$ cat src/rtl/decode_ctrl_pipe.sv
// decode_ctrl_pipe -- registered RV32I decode stage (IF/ID -> ID/EX).
//
// Purpose: decodes a raw RV32I instruction into the execute-stage control
// bundle and holds it in a one-entry valid/ready pipeline register. Adds
// load-use bubble insertion, flush and illegal-instruction flagging.
// Optional build macro RVM_MULDIV_EN: decodes RV32M (ALU_Control 16+funct3)
// and stalls input for DIV_LAT cycles after any DIV/DIVU/REM/REMU issue.
// With the macro undefined, RV32M encodings are illegal and no divider
// state machine or counter exists.
//
// Handshake: an input transfer happens on a clock edge where
// in_valid && in_ready; an output transfer happens where out_valid && out_ready.
// While out_valid && !out_ready, every output is held stable.
//
// Ports:
//   clk, rst            clock, asynchronous active-high reset
//   in_valid/in_ready   input handshake for instr/pc_in
//   instr, pc_in        raw instruction and its PC
//   flush               redirect: kills the registered instruction
//   out_ready/out_valid output handshake for the control bundle
//   pc_out, rs1/rs2/rd  registered PC and register indices
//   Reg_write, Mem_Write, jump, Branch, Alu_src, Result_src, Imm_src,
//   ALU_Control, Load_type, Store_type, branch_cond, illegal
//                       registered control bundle
//   dbg_state_o         divider FSM state (1 = DIV_BUSY), 0 when not built
module decode_ctrl_pipe #(
  parameter int XLEN    = 32,
  parameter int DIV_LAT = 8,
  parameter int CNT_W   = 4
) (
  input  logic            clk,
  input  logic            rst,
  input  logic            in_valid,
  output logic            in_ready,
  input  logic [31:0]     instr,
  input  logic [XLEN-1:0] pc_in,
  input  logic            flush,
  input  logic            out_ready,
  output logic            out_valid,
  output logic [XLEN-1:0] pc_out,
  output logic [4:0]      rs1,
  output logic [4:0]      rs2,
  output logic [4:0]      rd,
  output logic            Reg_write,
  output logic            Mem_Write,
  output logic            jump,
  output logic            Branch,
  output logic            Alu_src,
  output logic [1:0]      Result_src,
  output logic [2:0]      Imm_src,
  output logic [4:0]      ALU_Control,
  output logic [2:0]      Load_type,
  output logic [1:0]      Store_type,
  output logic [2:0]      branch_cond,
  output logic            illegal,
  output logic            dbg_state_o
);

  localparam logic [6:0] OPC_LUI    = 7'b0110111;
  localparam logic [6:0] OPC_AUIPC  = 7'b0010111;
  localparam logic [6:0] OPC_JAL    = 7'b1101111;
  localparam logic [6:0] OPC_JALR   = 7'b1100111;
  localparam logic [6:0] OPC_BRANCH = 7'b1100011;
  localparam logic [6:0] OPC_LOAD   = 7'b0000011;
  localparam logic [6:0] OPC_STORE  = 7'b0100011;
  localparam logic [6:0] OPC_OPIMM  = 7'b0010011;
  localparam logic [6:0] OPC_OP     = 7'b0110011;

  typedef struct packed {
    logic       reg_write;
    logic       mem_write;
    logic       jump;
    logic       branch;
    logic       alu_src;
    logic [1:0] result_src;
    logic [2:0] imm_src;
    logic [4:0] alu_ctrl;
    logic [2:0] load_type;
    logic [1:0] store_type;
    logic [2:0] branch_cond;
    logic       illegal;
  } ctrl_t;

  logic [6:0] opc;
  logic [2:0] funct3;
  logic [6:0] funct7;
  assign opc    = instr[6:0];
  assign funct3 = instr[14:12];
  assign funct7 = instr[31:25];

  // ALU op shared by OP (funct7=0) and OP-IMM, indexed by funct3.
  function automatic logic [4:0] base_alu(input logic [2:0] f3);
    case (f3)
      3'd0:    base_alu = 5'd0;  // ADD
      3'd1:    base_alu = 5'd5;  // SLL
      3'd2:    base_alu = 5'd8;  // SLT
      3'd3:    base_alu = 5'd9;  // SLTU
      3'd4:    base_alu = 5'd4;  // XOR
      3'd5:    base_alu = 5'd6;  // SRL
      3'd6:    base_alu = 5'd3;  // OR
      default: base_alu = 5'd2;  // AND
    endcase
  endfunction

  ctrl_t dec;
  logic  ill;

  always_comb begin
    dec = '0;
    ill = 1'b0;
    case (opc)
      OPC_LUI: begin
        dec.reg_write = 1'b1;
        dec.alu_src   = 1'b1;
        dec.imm_src   = 3'd3;
        dec.alu_ctrl  = 5'd10;
      end
      OPC_AUIPC: begin
        dec.reg_write = 1'b1;
        dec.alu_src   = 1'b1;
        dec.imm_src   = 3'd3;
      end
      OPC_JAL: begin
        dec.reg_write  = 1'b1;
        dec.jump       = 1'b1;
        dec.result_src = 2'b10;
        dec.imm_src    = 3'd4;
      end
      OPC_JALR: begin
        dec.reg_write  = 1'b1;
        dec.jump       = 1'b1;
        dec.result_src = 2'b10;
        dec.alu_src    = 1'b1;
        ill            = (funct3 != 3'd0);
      end
      OPC_BRANCH: begin
        dec.branch  = 1'b1;
        dec.imm_src = 3'd2;
        case (funct3)
          3'b000:  begin dec.branch_cond = 3'd0; dec.alu_ctrl = 5'd1; end
          3'b001:  begin dec.branch_cond = 3'd1; dec.alu_ctrl = 5'd1; end
          3'b100:  begin dec.branch_cond = 3'd2; dec.alu_ctrl = 5'd8; end
          3'b101:  begin dec.branch_cond = 3'd3; dec.alu_ctrl = 5'd8; end
          3'b110:  begin dec.branch_cond = 3'd4; dec.alu_ctrl = 5'd9; end
          3'b111:  begin dec.branch_cond = 3'd5; dec.alu_ctrl = 5'd9; end
          default: ill = 1'b1;
        endcase
      end
      OPC_LOAD: begin
        dec.reg_write  = 1'b1;
        dec.alu_src    = 1'b1;
        dec.result_src = 2'b01;
        case (funct3)
          3'b000:  dec.load_type = 3'd2;  // LB
          3'b001:  dec.load_type = 3'd1;  // LH
          3'b010:  dec.load_type = 3'd0;  // LW
          3'b100:  dec.load_type = 3'd7;  // LBU
          3'b101:  dec.load_type = 3'd3;  // LHU
          default: ill = 1'b1;
        endcase
      end
      OPC_STORE: begin
        dec.mem_write = 1'b1;
        dec.alu_src   = 1'b1;
        dec.imm_src   = 3'd1;
        case (funct3)
          3'b000:  dec.store_type = 2'd2;  // SB
          3'b001:  dec.store_type = 2'd1;  // SH
          3'b010:  dec.store_type = 2'd0;  // SW
          default: ill = 1'b1;
        endcase
      end
      OPC_OPIMM: begin
        dec.reg_write = 1'b1;
        dec.alu_src   = 1'b1;
        dec.alu_ctrl  = base_alu(funct3);
        // Shift-immediates carry a funct7 in imm[11:5]; only SRAI may set bit 30.
        if (funct3 == 3'd1) begin
          ill = (funct7 != 7'b0000000);
        end else if (funct3 == 3'd5) begin
          if (funct7 == 7'b0100000) dec.alu_ctrl = 5'd7;
          else if (funct7 != 7'b0000000) ill = 1'b1;
        end
      end
      OPC_OP: begin
        dec.reg_write = 1'b1;
        if (funct7 == 7'b0000000) begin
          dec.alu_ctrl = base_alu(funct3);
        end else if (funct7 == 7'b0100000) begin
          if (funct3 == 3'd0) dec.alu_ctrl = 5'd1;
          else if (funct3 == 3'd5) dec.alu_ctrl = 5'd7;
          else ill = 1'b1;
        end else if (funct7 == 7'b0000001) begin
`ifdef RVM_MULDIV_EN
          dec.alu_ctrl = {2'b10, funct3};
`else
          ill = 1'b1;
`endif
        end else begin
          ill = 1'b1;
        end
      end
      default: ill = 1'b1;
    endcase
    // An illegal instruction must not write anything or redirect control.
    if (ill) begin
      dec         = '0;
      dec.illegal = 1'b1;
    end
  end

  // Source-register usage of the incoming instruction, for the load-use check.
  logic rs1_used, rs2_used;
  assign rs1_used = !((opc == OPC_LUI) || (opc == OPC_AUIPC) || (opc == OPC_JAL));
  assign rs2_used = (opc == OPC_OP) || (opc == OPC_STORE) || (opc == OPC_BRANCH);

  logic            out_valid_q;
  ctrl_t           ctrl_q;
  logic [XLEN-1:0] pc_q;
  logic [4:0]      rs1_q, rs2_q, rd_q;

  logic hz, adv, fire, run;

  assign hz = out_valid_q && (ctrl_q.result_src == 2'b01) && (rd_q != 5'd0) &&
              ((rs1_used && (instr[19:15] == rd_q)) ||
               (rs2_used && (instr[24:20] == rd_q)));
  assign adv      = out_ready || !out_valid_q;
  assign in_ready = adv && !hz && run && !flush;
  assign fire     = in_valid && in_ready;

`ifdef RVM_MULDIV_EN
  typedef enum logic {ST_RUN = 1'b0, ST_DIV_BUSY = 1'b1} state_t;

  state_t           state_q, state_d;
  logic [CNT_W-1:0] cnt_q, cnt_d;
  logic             is_div;

  assign is_div      = (opc == OPC_OP) && (funct7 == 7'b0000001) && funct3[2];
  assign run         = (state_q == ST_RUN);
  assign dbg_state_o = (state_q == ST_DIV_BUSY);

  always_ff @(posedge clk or posedge rst) begin
    if (rst) begin
      state_q <= ST_RUN;
      cnt_q   <= '0;
    end else begin
      state_q <= state_d;
      cnt_q   <= cnt_d;
    end
  end

  always_comb begin
    state_d = state_q;
    cnt_d   = cnt_q;
    if (flush) begin
      state_d = ST_RUN;
      cnt_d   = '0;
    end else begin
      case (state_q)
        ST_RUN: begin
          if (fire && is_div) begin
            state_d = ST_DIV_BUSY;
            cnt_d   = CNT_W'(DIV_LAT);
          end
        end
        ST_DIV_BUSY: begin
          // Counter value is the number of busy cycles left, this one included.
          if (cnt_q == CNT_W'(1)) begin
            state_d = ST_RUN;
            cnt_d   = '0;
          end else begin
            cnt_d = cnt_q - CNT_W'(1);
          end
        end
        default: begin
          state_d = ST_RUN;
          cnt_d   = '0;
        end
      endcase
    end
  end
`else
  logic [31:0] unused_cfg;
  assign unused_cfg  = DIV_LAT + CNT_W;
  assign run         = 1'b1;
  assign dbg_state_o = 1'b0;
`endif

  // Pipeline register: flush wins, then capture, then drain when advancing.
  always_ff @(posedge clk or posedge rst) begin
    if (rst) begin
      out_valid_q <= 1'b0;
      ctrl_q      <= '0;
      pc_q        <= '0;
      rs1_q       <= '0;
      rs2_q       <= '0;
      rd_q        <= '0;
    end else if (flush) begin
      out_valid_q <= 1'b0;
    end else if (fire) begin
      out_valid_q <= 1'b1;
      ctrl_q      <= dec;
      pc_q        <= pc_in;
      rs1_q       <= instr[19:15];
      rs2_q       <= instr[24:20];
      rd_q        <= instr[11:7];
    end else if (adv) begin
      out_valid_q <= 1'b0;
    end
  end

  assign out_valid   = out_valid_q;
  assign pc_out      = pc_q;
  assign rs1         = rs1_q;
  assign rs2         = rs2_q;
  assign rd          = rd_q;
  assign Reg_write   = ctrl_q.reg_write;
  assign Mem_Write   = ctrl_q.mem_write;
  assign jump        = ctrl_q.jump;
  assign Branch      = ctrl_q.branch;
  assign Alu_src     = ctrl_q.alu_src;
  assign Result_src  = ctrl_q.result_src;
  assign Imm_src     = ctrl_q.imm_src;
  assign ALU_Control = ctrl_q.alu_ctrl;
  assign Load_type   = ctrl_q.load_type;
  assign Store_type  = ctrl_q.store_type;
  assign branch_cond = ctrl_q.branch_cond;
  assign illegal     = ctrl_q.illegal;

endmodule

$ cat config.mk
export PLATFORM = ihp-sg13g2
export DESIGN_NAME = decode_ctrl_pipe
export DESIGN_NICKNAME = d
export VERILOG_FILES = /design/src/rtl/decode_ctrl_pipe.sv
export SDC_FILE = /design/constraint.sdc
export NUM_CORES = 1
export LEC_CHECK = 0
export BUFFER_PORTS_ARGS = -buffer_cell sg13g2_buf_2
export CORE_ASPECT_RATIO = 1.75
export CORE_UTILIZATION = 40
export DETAILED_ROUTE_END_ITERATION = 12
export HOLD_SLACK_MARGIN = 0.03
export PLACE_DENSITY = 0.67
export SLEW_MARGIN = 20
export SYNTH_ARGS = -nofsm -noshare
export SYNTH_HDL_FRONTEND = slang
export SYNTH_SLANG_ARGS = --single-unit
$ cat constraint.sdc
create_clock -name clk -period 3.78 [get_ports clk]
set_input_delay 0.189 -clock clk [delete_from_list [all_inputs] [get_ports clk]]
set_output_delay 0.189 -clock clk [all_outputs]
set_load 0.005 [all_outputs]
==> impl_metrics.csv, run 1 <==
group,metric,value,unit
floorplan,die_area,26660,um^2
layout,drive_above_1_share,34.62,%
pwr,cellLeakagePower,543.1,nW
synth,synth.cell_area,6472,um^2
critical_path,path_cells,"nor4_1 > a21oi_1 > and4_1 > a22oi_1 > nand3_1 > buf_1 > buf_1 > buf_1 > mux2_1",
critical_path,cp.depth,9,
routing,wl_metal3,5562,um
routing,wl_metal4,414,um
timing,worstMarginPinSlew,0.3766,ns
timing,rsz0062_at_grt,"false",
grt,gr-total-overflow,0,
floorplan,core_area,15890,um^2
routing,viasPerCell,5.748,
critical_path,critPathSlowestCell,"nand3_1",
synth,yosysSeqAreaShare,52.99,%
outcome,violations,"max-fanout violations",
synth,ys_types,32,
pwr,p_per_area,273.1,nW/um^2
grt,grt_pass1_vias,2863,
layout,layout.area.seq,3429,um^2
synth,synth_mux_area_share,19.34,%
floorplan,io_pins,143,
synth,synth-seq-cells,70,
floorplan,start_util,40.74,%
critical_path,worstRegToRegCells,9,
critical_path,critical-path-max-stage-delay,0.31,ns
clocking,clk_path_buf_depth,2,
placement,placedCellCount,438,
clocking,postCtsSetupBuffers,0,
floorplan,row_count,44,
layout,fin_cells,465,
timing,layout_min_cycle_time,1.940,ns
grt,grt_pass1_wl,21360,um
clocking,cts_num_sinks,70,
synth,yosys.area_share.simple,11.55,%
critical_path,cp-end-kind,"register",
layout,diodes,0,
worst_hold_path,hp-class,"in2reg",
clocking,htreeDepth,4,
routing,drt_iter0_drc,149,
routing,ant_nets,0,
pwr,ir_worst_vdd,2.117,mV
critical_path,start_kind,"register",
run,cap_violations,0,
timing,setup_tns,0,ns
critical_path,crit_top_cell,"buf_1",
placement,port_buffers,140,
grt,grt_usage,7.556,%
timing,hold_viol_final,0,
floorplan,die_y,203.3,um
synth,syn_area_per_cell,22.63,um^2
critical_path,critPathArrivalTime,2.11,ns
clocking,cts_root_buffer,"buf_8",
clocking,cts_tree,"built",
critical_path,path_max_fanout,8,
outcome,outcome,"finished, violations left",
clocking,path_clk_slew,0.03,ns
synth,ys.flop_type,"dfrbpq_1",
clocking,cts_resized,0,
timing,setup_viol,0,
timing,drv_slew,0,
routing,wl_per_cell,31.15,um
timing,max_freq,0.5155,GHz
floorplan,die_w,131.2,um
synth,synth_xor_area_share,2.691,%
grt,antenna_found_initial,0,
clocking,cts-buffers-inserted,17,
layout,multi_input_area,2457,um^2
timing,slew_headroom,84.98,%
placement,dp_hpwl,12000,um
synth,synthCells,286,
routing,drc,0,
pwr,total_power,0.002259,W
timing,skew,0.005428,ns
grt,grt_max_degree,17,
critical_path,path_class,"reg2reg",
critical_path,cp.required,3.95,ns
worst_hold_path,worstHoldPathCells,2,
floorplan,nWellTaps,0,
clocking,ctsHoldBuffers,0,
layout,syn_to_final_growth,27.81,%
routing,first_pass_iters,6,
synth,yosys_warnings,1,
clocking,clkLatencyLatePin,0.29,ns
timing,drv_fanout,1,
critical_path,worstPathBufferInverterCount,3,
layout,final_net_count,526,
timing,min_period_over_period,51.32,%
placement,gp_congestion,0.5823,
layout,fillers,852,
synth,synth_compound_area_share,4.370,%
critical_path,crit_family,"simple AND/OR/NAND/NOR gates",
timing,fin_hold_ws,0.05456,ns
synth,synth_comb_area_leader,"multiplexers",
routing,wirelength,14480,um
routing,wl_metal2,8507,um
routing,num_vias,2673,
-- flip-flops by register name (all words and copies together) (netlist names), 2 cells and up --
| name | count |
|---|---|
| branch_cond | 3 |
| rs1 | 5 |
| rd | 5 |
| pc_out | 32 |
| Load_type | 3 |
| Store_type | 2 |
| rs2 | 5 |
| Imm_src | 3 |
| ALU_Control | 4 |
-- cells in the mapped netlist (4+ instances only) --
cell / instances / area (um^2)
xnor2_1: 10 / 145.2
nand3_1: 4 / 36.29
mux2_1: 69 / 1252
nand2_1: 6 / 43.55
dfrbpq_1: 70 / 3429
nand2b_1: 6 / 54.43
buf_16: 7 / 317.5
inv_1: 12 / 65.32
a22oi_1: 6 / 65.09
nor2_1: 7 / 50.80
buf_8: 4 / 94.35
nor4_1: 9 / 97.98
o21ai_1: 11 / 99.79
a21oi_1: 10 / 90.72
and2_1: 6 / 54.43
nor3_1: 8 / 72.58
buf_1: 5 / 36.29
nand3b_1: 6 / 76.20
buf_4: 4 / 58.06
-- metrics by stage --
stage               cell area (um^2)  worst slack (ns)  util, %
global route                    8272             1.663    52.07
detailed placement              7468             1.729    47.01
floorplan                       6479             2.162        -
global placement                7468             1.792    47.01
finish                          8272             1.840    52.07
CTS                             8272             1.820    52.07
-- area by class of cell --
cell class / instances / share of cell area [%]
inverters: 13 / 0.8774
clock inverters: 10 / 0.6580
clock buffers: 17 / 9.059
flip-flops and latches: 70 / 41.46
multi-input cells: 182 / 29.70
tie cells: 2 / 0.1755
repair buffers: 171 / 18.07
-- worst paths after layout --
| path | to | start | slack (ns) |
|---|---|---|---|
| worst min-delay path | out_valid | flush | 0.05 |
| worst min register to register | pc_out[28] | pc_out[28] | 0.31 |
| max in group asynchronous | rd[1] | rst | 2.88 |
| worst max-delay path | pc_out[11] | rd[1] | 1.84 |
| worst max register to register | pc_out[11] | rd[1] | 1.84 |
| min in group asynchronous | pc_out[9] | rst | 0.15 |
-- cell families after synthesis --
logic type      Yosys count
simple gates             72
compound gates           29
mux                      69
xor+xnor                 12
flops                    70
other cells               1
buf+inv                  33
-- report_power, final --
group,switching (W),internal [W]
combinational,0.0000935,0.000134
clock,0.000255,0.000640
sequential,0.0000342,0.00110
total,0.000383,0.00188
-- cells in the final DEF (no fill, tap or decap), types with 3 or more instances in the layout --
master / instances
buf_16: 16
a22oi_1: 6
and3_1: 3
and4_1: 3
nand3b_1: 6
buf_2: 140
o21ai_1: 11
nand2b_1: 6
a21oi_1: 10
nand3_1: 4
nand4_1: 3
inv_1: 22
nor2_1: 7
nor2b_1: 3
nor4_1: 9
mux2_1: 69
dfrbpq_1: 70
xnor2_1: 10
nor3_1: 8
nand2_1: 6
buf_1: 31
nor4_2: 3
or2_1: 3
and2_1: 6
-- per-layer routing --
| metal | part of all wire (%) | up-vias | global-route usage (%) |
|---|---|---|---|
| Metal2 | 59 | 1204 | 21.44 |
| Metal1 | - | 1424 | - |
| Metal5 | 0 | - | 0 |
| Metal4 | 2.9 | 0 | 0.3163 |
| Metal3 | 38 | 45 | 9.987 |
Note: power is estimated with default switching activity, not from simulation.
==> inputs of run 2 (changes only) <==
clock period = 1.86 ns   (was 3.78 ns; I/O delays follow)
==> impl_metrics.csv, run 2 (same netlist as run 1, synthesis figures left out) <==
group,metric,value,unit
placement,dp_hpwl,12130,um
grt,grt_usage,8.121,%
timing,layout_min_cycle_time,1.695,ns
floorplan,io_pins,143,
routing,drt_iter0_drc,132,
floorplan,die_w,131.2,um
critical_path,cp-end-kind,"register",
clocking,cts_num_sinks,70,
critical_path,critPathSlowestCell,"dlygate4sd3_1",
critical_path,worstPathBufferInverterCount,3,
floorplan,row_count,44,
routing,wirelength,15400,um
outcome,outcome,"finished, violations left",
timing,slew_headroom,87.89,%
timing,rsz0062_at_grt,"false",
timing,min_period_over_period,91.10,%
layout,fin_cells,519,
routing,wl_per_cell,29.67,um
floorplan,die_y,203.3,um
routing,first_pass_iters,4,
floorplan,core_area,15890,um^2
timing,skew,0.004741,ns
placement,placedCellCount,443,
timing,fin_hold_ws,0.09083,ns
clocking,cts-buffers-inserted,17,
placement,dp_worst_setup_slack,0.3072,ns
timing,setup_viol,0,
layout,largest_reg_flops,32,
outcome,violations,"max-fanout violations",
critical_path,path_cells,"xnor2_1 > nand4_1 > nor4_1 > a22oi_1 > nand3_1 > buf_2 > buf_1 > o21ai_1 > dlygate4sd3_1",
floorplan,die_area,26660,um^2
grt,antenna_found_initial,0,
timing,setup_tns,0,ns
routing,viasPerCell,5.613,
critical_path,critPathArrivalTime,1.87,ns
layout,diodes,0,
floorplan,start_util,40.74,%
grt,grt_pass1_vias,3071,
timing,drv_slew,0,
critical_path,critical-path-max-stage-delay,0.39,ns
critical_path,crit_family,"buffers and inverters",
timing,worstMarginPinSlew,0.3037,ns
clocking,cts_root_buffer,"buf_8",
floorplan,nWellTaps,0,
grt,gr-total-overflow,0,
routing,num_vias,2913,
routing,drc,0,
layout,final_cell_mix,"buf_2 (143), dfrbpq_1 (70), mux2_1 (69)",
clocking,cts_tree,"built",
clocking,path_clk_slew,0.03,ns
pwr,cellLeakagePower,505.7,nW
grt,grt_max_degree,17,
pwr,ir_worst_vdd,3.495,mV
clocking,htreeDepth,4,
layout,drive_above_1_share,31.79,%
critical_path,path_class,"reg2reg",
timing,drv_fanout,1,
timing,worst_slack,0.1655,ns
timing,max_freq,0.5901,GHz
run,cap_violations,0,
clocking,clkLatencyLatePin,0.29,ns
grt,grt_pass1_wl,23210,um
critical_path,start_kind,"register",
layout,final_net_count,580,
placement,gp_congestion,0.5720,
layout,syn_to_final_growth,40.99,%
critical_path,cp.required,2.03,ns
placement,port_buffers,140,
pwr,p_per_area,511.1,nW/um^2
timing,hold_viol_final,0,
worst_hold_path,hp-class,"in2async",
clocking,clk_path_buf_depth,2,
critical_path,path_max_fanout,7,
routing,ant_nets,0,
layout,layout_commonest_cell,"buf_2",
run 2: cell count changes in the layout (fill, tap and decap cells not counted), sizes merged:
| cell | delta |
|---|---|
| dlygate4sd3 | +49 |
| buf | +5 |
run 2: path summary, 6_finish.rpt:
path / startpoint / to / slack [ns] / depth (start not counted)
worst min-delay path: rst / pc_out[16] / 0.09 / 2
worst max register to register: rd[3] / out_valid / 0.17 / 9
min in group clk: instr[3] / Imm_src[2] / 0.12 / 4
worst min register to register: pc_out[17] / pc_out[17] / 0.31 / 1
worst max-delay path: rd[3] / out_valid / 0.17 / 9
max in group asynchronous: rst / rs1[2] / 1.24 / 4
run 2: layout make-up:
class                      count  area (um^2)
timing repair buffer         225         2337
tie                            2        14.52
clock buffer                  17        749.3
sequential                    70         3429
clock inverter                10        54.43
multi-input combinational    182         2468
fill                         804         6762
inverter                      13        72.58
run 2: per-stage QoR:
step	utilization [%]	area [um^2]	power, W
detailed placement	47.26	7508	0.002798
global route	57.43	9125	0.004813
CTS	57.36	9112	0.004690
finish	57.43	9125	0.004664
global placement	47.26	7508	0.002788
floorplan	-	6479	0.002581
run 2: metal layers:
metal / vias to the layer above / GRT usage (%) / share of wire, % / wire (um)
Metal5: - / 0 / 0 / 0
Metal4: 0 / 0.4745 / 4.3 / 659
Metal3: 74 / 10.32 / 38 / 5800
Metal2: 1306 / 23.46 / 58 / 8939
Metal1: 1533 / - / - / -
run 2: what timing repair did:
action | in CTS | in global routing
endpoints found under the setup margin | 0 | 1
hold buffers | 49 | 0
resized for setup | 0 | 2
endpoints found under the hold margin | 48 | 0
setup buffers | 0 | 0
run 2: power by group:
part	total (W)	switching, W	internal (W)
clock network	0.00181	0.000514	0.00130
logic	0.000535	0.000205	0.000330
registers	0.00231	0.0000737	0.00224
total	0.00466	0.000793	0.00387
==> inputs of run 3 (changes only) <==
--- a/config.mk
+++ b/config.mk
@@ -8,8 +8,9 @@
 export BUFFER_PORTS_ARGS = -buffer_cell sg13g2_buf_2
 export CORE_ASPECT_RATIO = 1.75
-export CORE_UTILIZATION = 40
+export CORE_UTILIZATION = 51
 export DETAILED_ROUTE_END_ITERATION = 12
 export HOLD_SLACK_MARGIN = 0.03
-export PLACE_DENSITY = 0.67
+export PLACE_DENSITY = 0.82
+export SKIP_CTS_REPAIR_TIMING = 1
 export SLEW_MARGIN = 20
 export SYNTH_ARGS = -nofsm -noshare
==> constraint.sdc (replaced) <==
create_clock -name clk -period 1.86 [get_ports clk]
set_input_delay 0.465 -clock clk [delete_from_list [all_inputs] [get_ports clk]]
set_output_delay 0.465 -clock clk [all_outputs]
set_load 0.005 [all_outputs]
==> impl_metrics.csv, run 3 (same netlist as run 1, synthesis figures left out) <==
group,metric,value,unit
routing,wl_metal4,407,um
placement,port_buffers,140,
timing,slew_headroom,90.23,%
critical_path,cp-end-kind,"output pin",
routing,wirelength,13850,um
routing,wl_per_cell,29.35,um
timing,drv_slew,0,
floorplan,row_count,39,
placement,dp_hpwl,11420,um
floorplan,die_area,22110,um^2
outcome,violations,"max-fanout violations",
routing,viasPerCell,5.934,
timing,rsz0062_at_grt,"false",
pwr,pwr-share-comb,10.3,%
pwr,power_switching,0.0007757,W
critical_path,critical-path-max-stage-delay,0.25,ns
routing,wl_metal2,8357,um
routing,ant_nets,0,
worst_hold_path,hp-class,"reg2reg",
routing,first_pass_iters,4,
routing,drt_iter0_drc,198,
layout,drive_above_1_share,36.23,%
grt,antenna_found_initial,0,
critical_path,startpoint,"rd[3]",
grt,grt_pass1_wl,20680,um
clocking,cts_root_buffer,"buf_8",
critical_path,cp.required,1.39,ns
floorplan,start_util,51.97,%
routing,drc,0,
clocking,cts_num_sinks,70,
timing,setup_tns,0,ns
worst_hold_path,min_from,"illegal",
critical_path,critPathArrivalTime,1.27,ns
layout,diodes,0,
critical_path,path_max_fanout,5,
layout,final_net_count,533,
timing,layout_min_cycle_time,1.740,ns
grt,grt_pass1_vias,2782,
clocking,clk_path_buf_depth,2,
pwr,p_sw_share,16.89,%
timing,hold_viol_final,0,
pwr,ir_worst_vdd,8.065,mV
floorplan,nWellTaps,0,
grt,grt_max_degree,17,
critical_path,path_cells,"xnor2_1 > nand4_1 > nor4_1 > a22oi_1 > and2_1 > buf_2",
clocking,cts_tree,"built",
timing,worstMarginPinSlew,0.2451,ns
clocking,cts-buffers-inserted,17,
clocking,htreeDepth,4,
run,cap_violations,0,
grt,gr-total-overflow,0,
timing,fin_hold_ws,0.3135,ns
timing,setup_viol,0,
floorplan,die_w,120.2,um
placement,dpl_cell_area,7542,um^2
critical_path,critPathSlowestCell,"dfrbpq_1",
layout,syn_to_final_growth,28.96,%
floorplan,die_y,184.0,um
pwr,p_int,0.003817,W
outcome,outcome,"finished, violations left",
critical_path,path_class,"reg2out",
grt,grt_usage,8.763,%
layout,fin_area,8346,um^2
timing,max_freq,0.5748,GHz
floorplan,io_pins,143,
layout,final_cell_mix,"buf_2 (148), dfrbpq_1 (70), mux2_1 (69)",
pwr,p_per_area,550.3,nW/um^2
critical_path,r2r-start,"rd[3]",
pwr,cellLeakagePower,325.4,nW
placement,gp_congestion,0.5326,
clocking,path_clk_slew,0.03,ns
floorplan,core_area,12450,um^2
layout,largest_reg_flops,32,
routing,num_vias,2801,
routing,wl_metal3,5087,um
pwr,pwr-share-clk,39.4,%
timing,skew,0.005784,ns
pwr,pwr-share-seq,50.3,%
critical_path,start_kind,"register",
clocking,clkLatencyLatePin,0.29,ns
timing,min_period_over_period,93.54,%
routing,topRoutingLayerUsed,"Metal5",
timing,drv_fanout,1,
layout,layout_commonest_cell,"buf_2",
## run 3: changes by cell type in the layout (fill, tap and decap cells not counted)
| cell | delta |
|---|---|
| dlygate4sd3_1 | -49 |
| nor4_2 | -1 |
| buf_2 | +5 |
| nor4_1 | +1 |
| buf_1 | -4 |
| inv_1 | -1 |
| buf_4 | +1 |
| inv_2 | +1 |
## run 3: per-stage QoR
step	power, W	std cells	utilization [%]	setup slack [ns]
after floorplan	0.002577	287	-	0.2659
after global placement	0.002781	445	60.56	0.08219
after detailed placement	0.002798	445	60.56	0.03792
after CTS	0.004617	472	67.02	0.1135
after global routing	0.004730	472	67.02	0.02494
final	0.004593	472	67.02	0.1202
## run 3: path summary, 6_finish.rpt
kind	end	slack [ns]	depth (start not counted)
min in group asynchronous	pc_out[17]	0.39	2
worst max-delay path	in_ready	0.12	6
max in group asynchronous	pc_out[4]	0.93	4
worst min-delay path	illegal	0.31	1
worst max register to register	pc_out[30]	0.30	8
worst min register to register	illegal	0.31	1
## run 3: area by class of cell
cell class / count / area, um^2
Fill cell: 588 / 4108
Clock buffer: 17 / 749.3
Tie cell: 2 / 14.52
Sequential cell: 70 / 3429
Multi-Input combinational cell: 182 / 2457
Inverter: 13 / 74.39
Clock inverter: 10 / 54.43
Timing Repair Buffer: 178 / 1568
## run 3: power by group through the flow
stage | registers (W) | logic (W) | clock network (W)
CTS | 0.00231 | 0.000477 | 0.00183
global route | 0.00233 | 0.000512 | 0.00189
global placement | 0.00232 | 0.000460 | 0
detailed placement | 0.00233 | 0.000470 | 0
finish | 0.00231 | 0.000472 | 0.00181
floorplan | 0.00232 | 0.000259 | 0
## run 3: worst max-delay path: cells and delay by family, from the launching register on
family / cells / cell delay (ns)
and+or+nand+nor: 3 / 0.39
DFF: 1 / 0.25
xor gates and xnor gates: 1 / 0.14
AOI/OAI and AO/OA: 1 / 0.13
buffers and inverters: 1 / 0.08
## run 3: layer usage
layer | vias up | GRT usage [%]
Metal1 | 1439 | -
Metal2 | 1299 | 25.67
Metal3 | 61 | 10.97
Metal4 | 2 | 0
Metal5 | - | 0
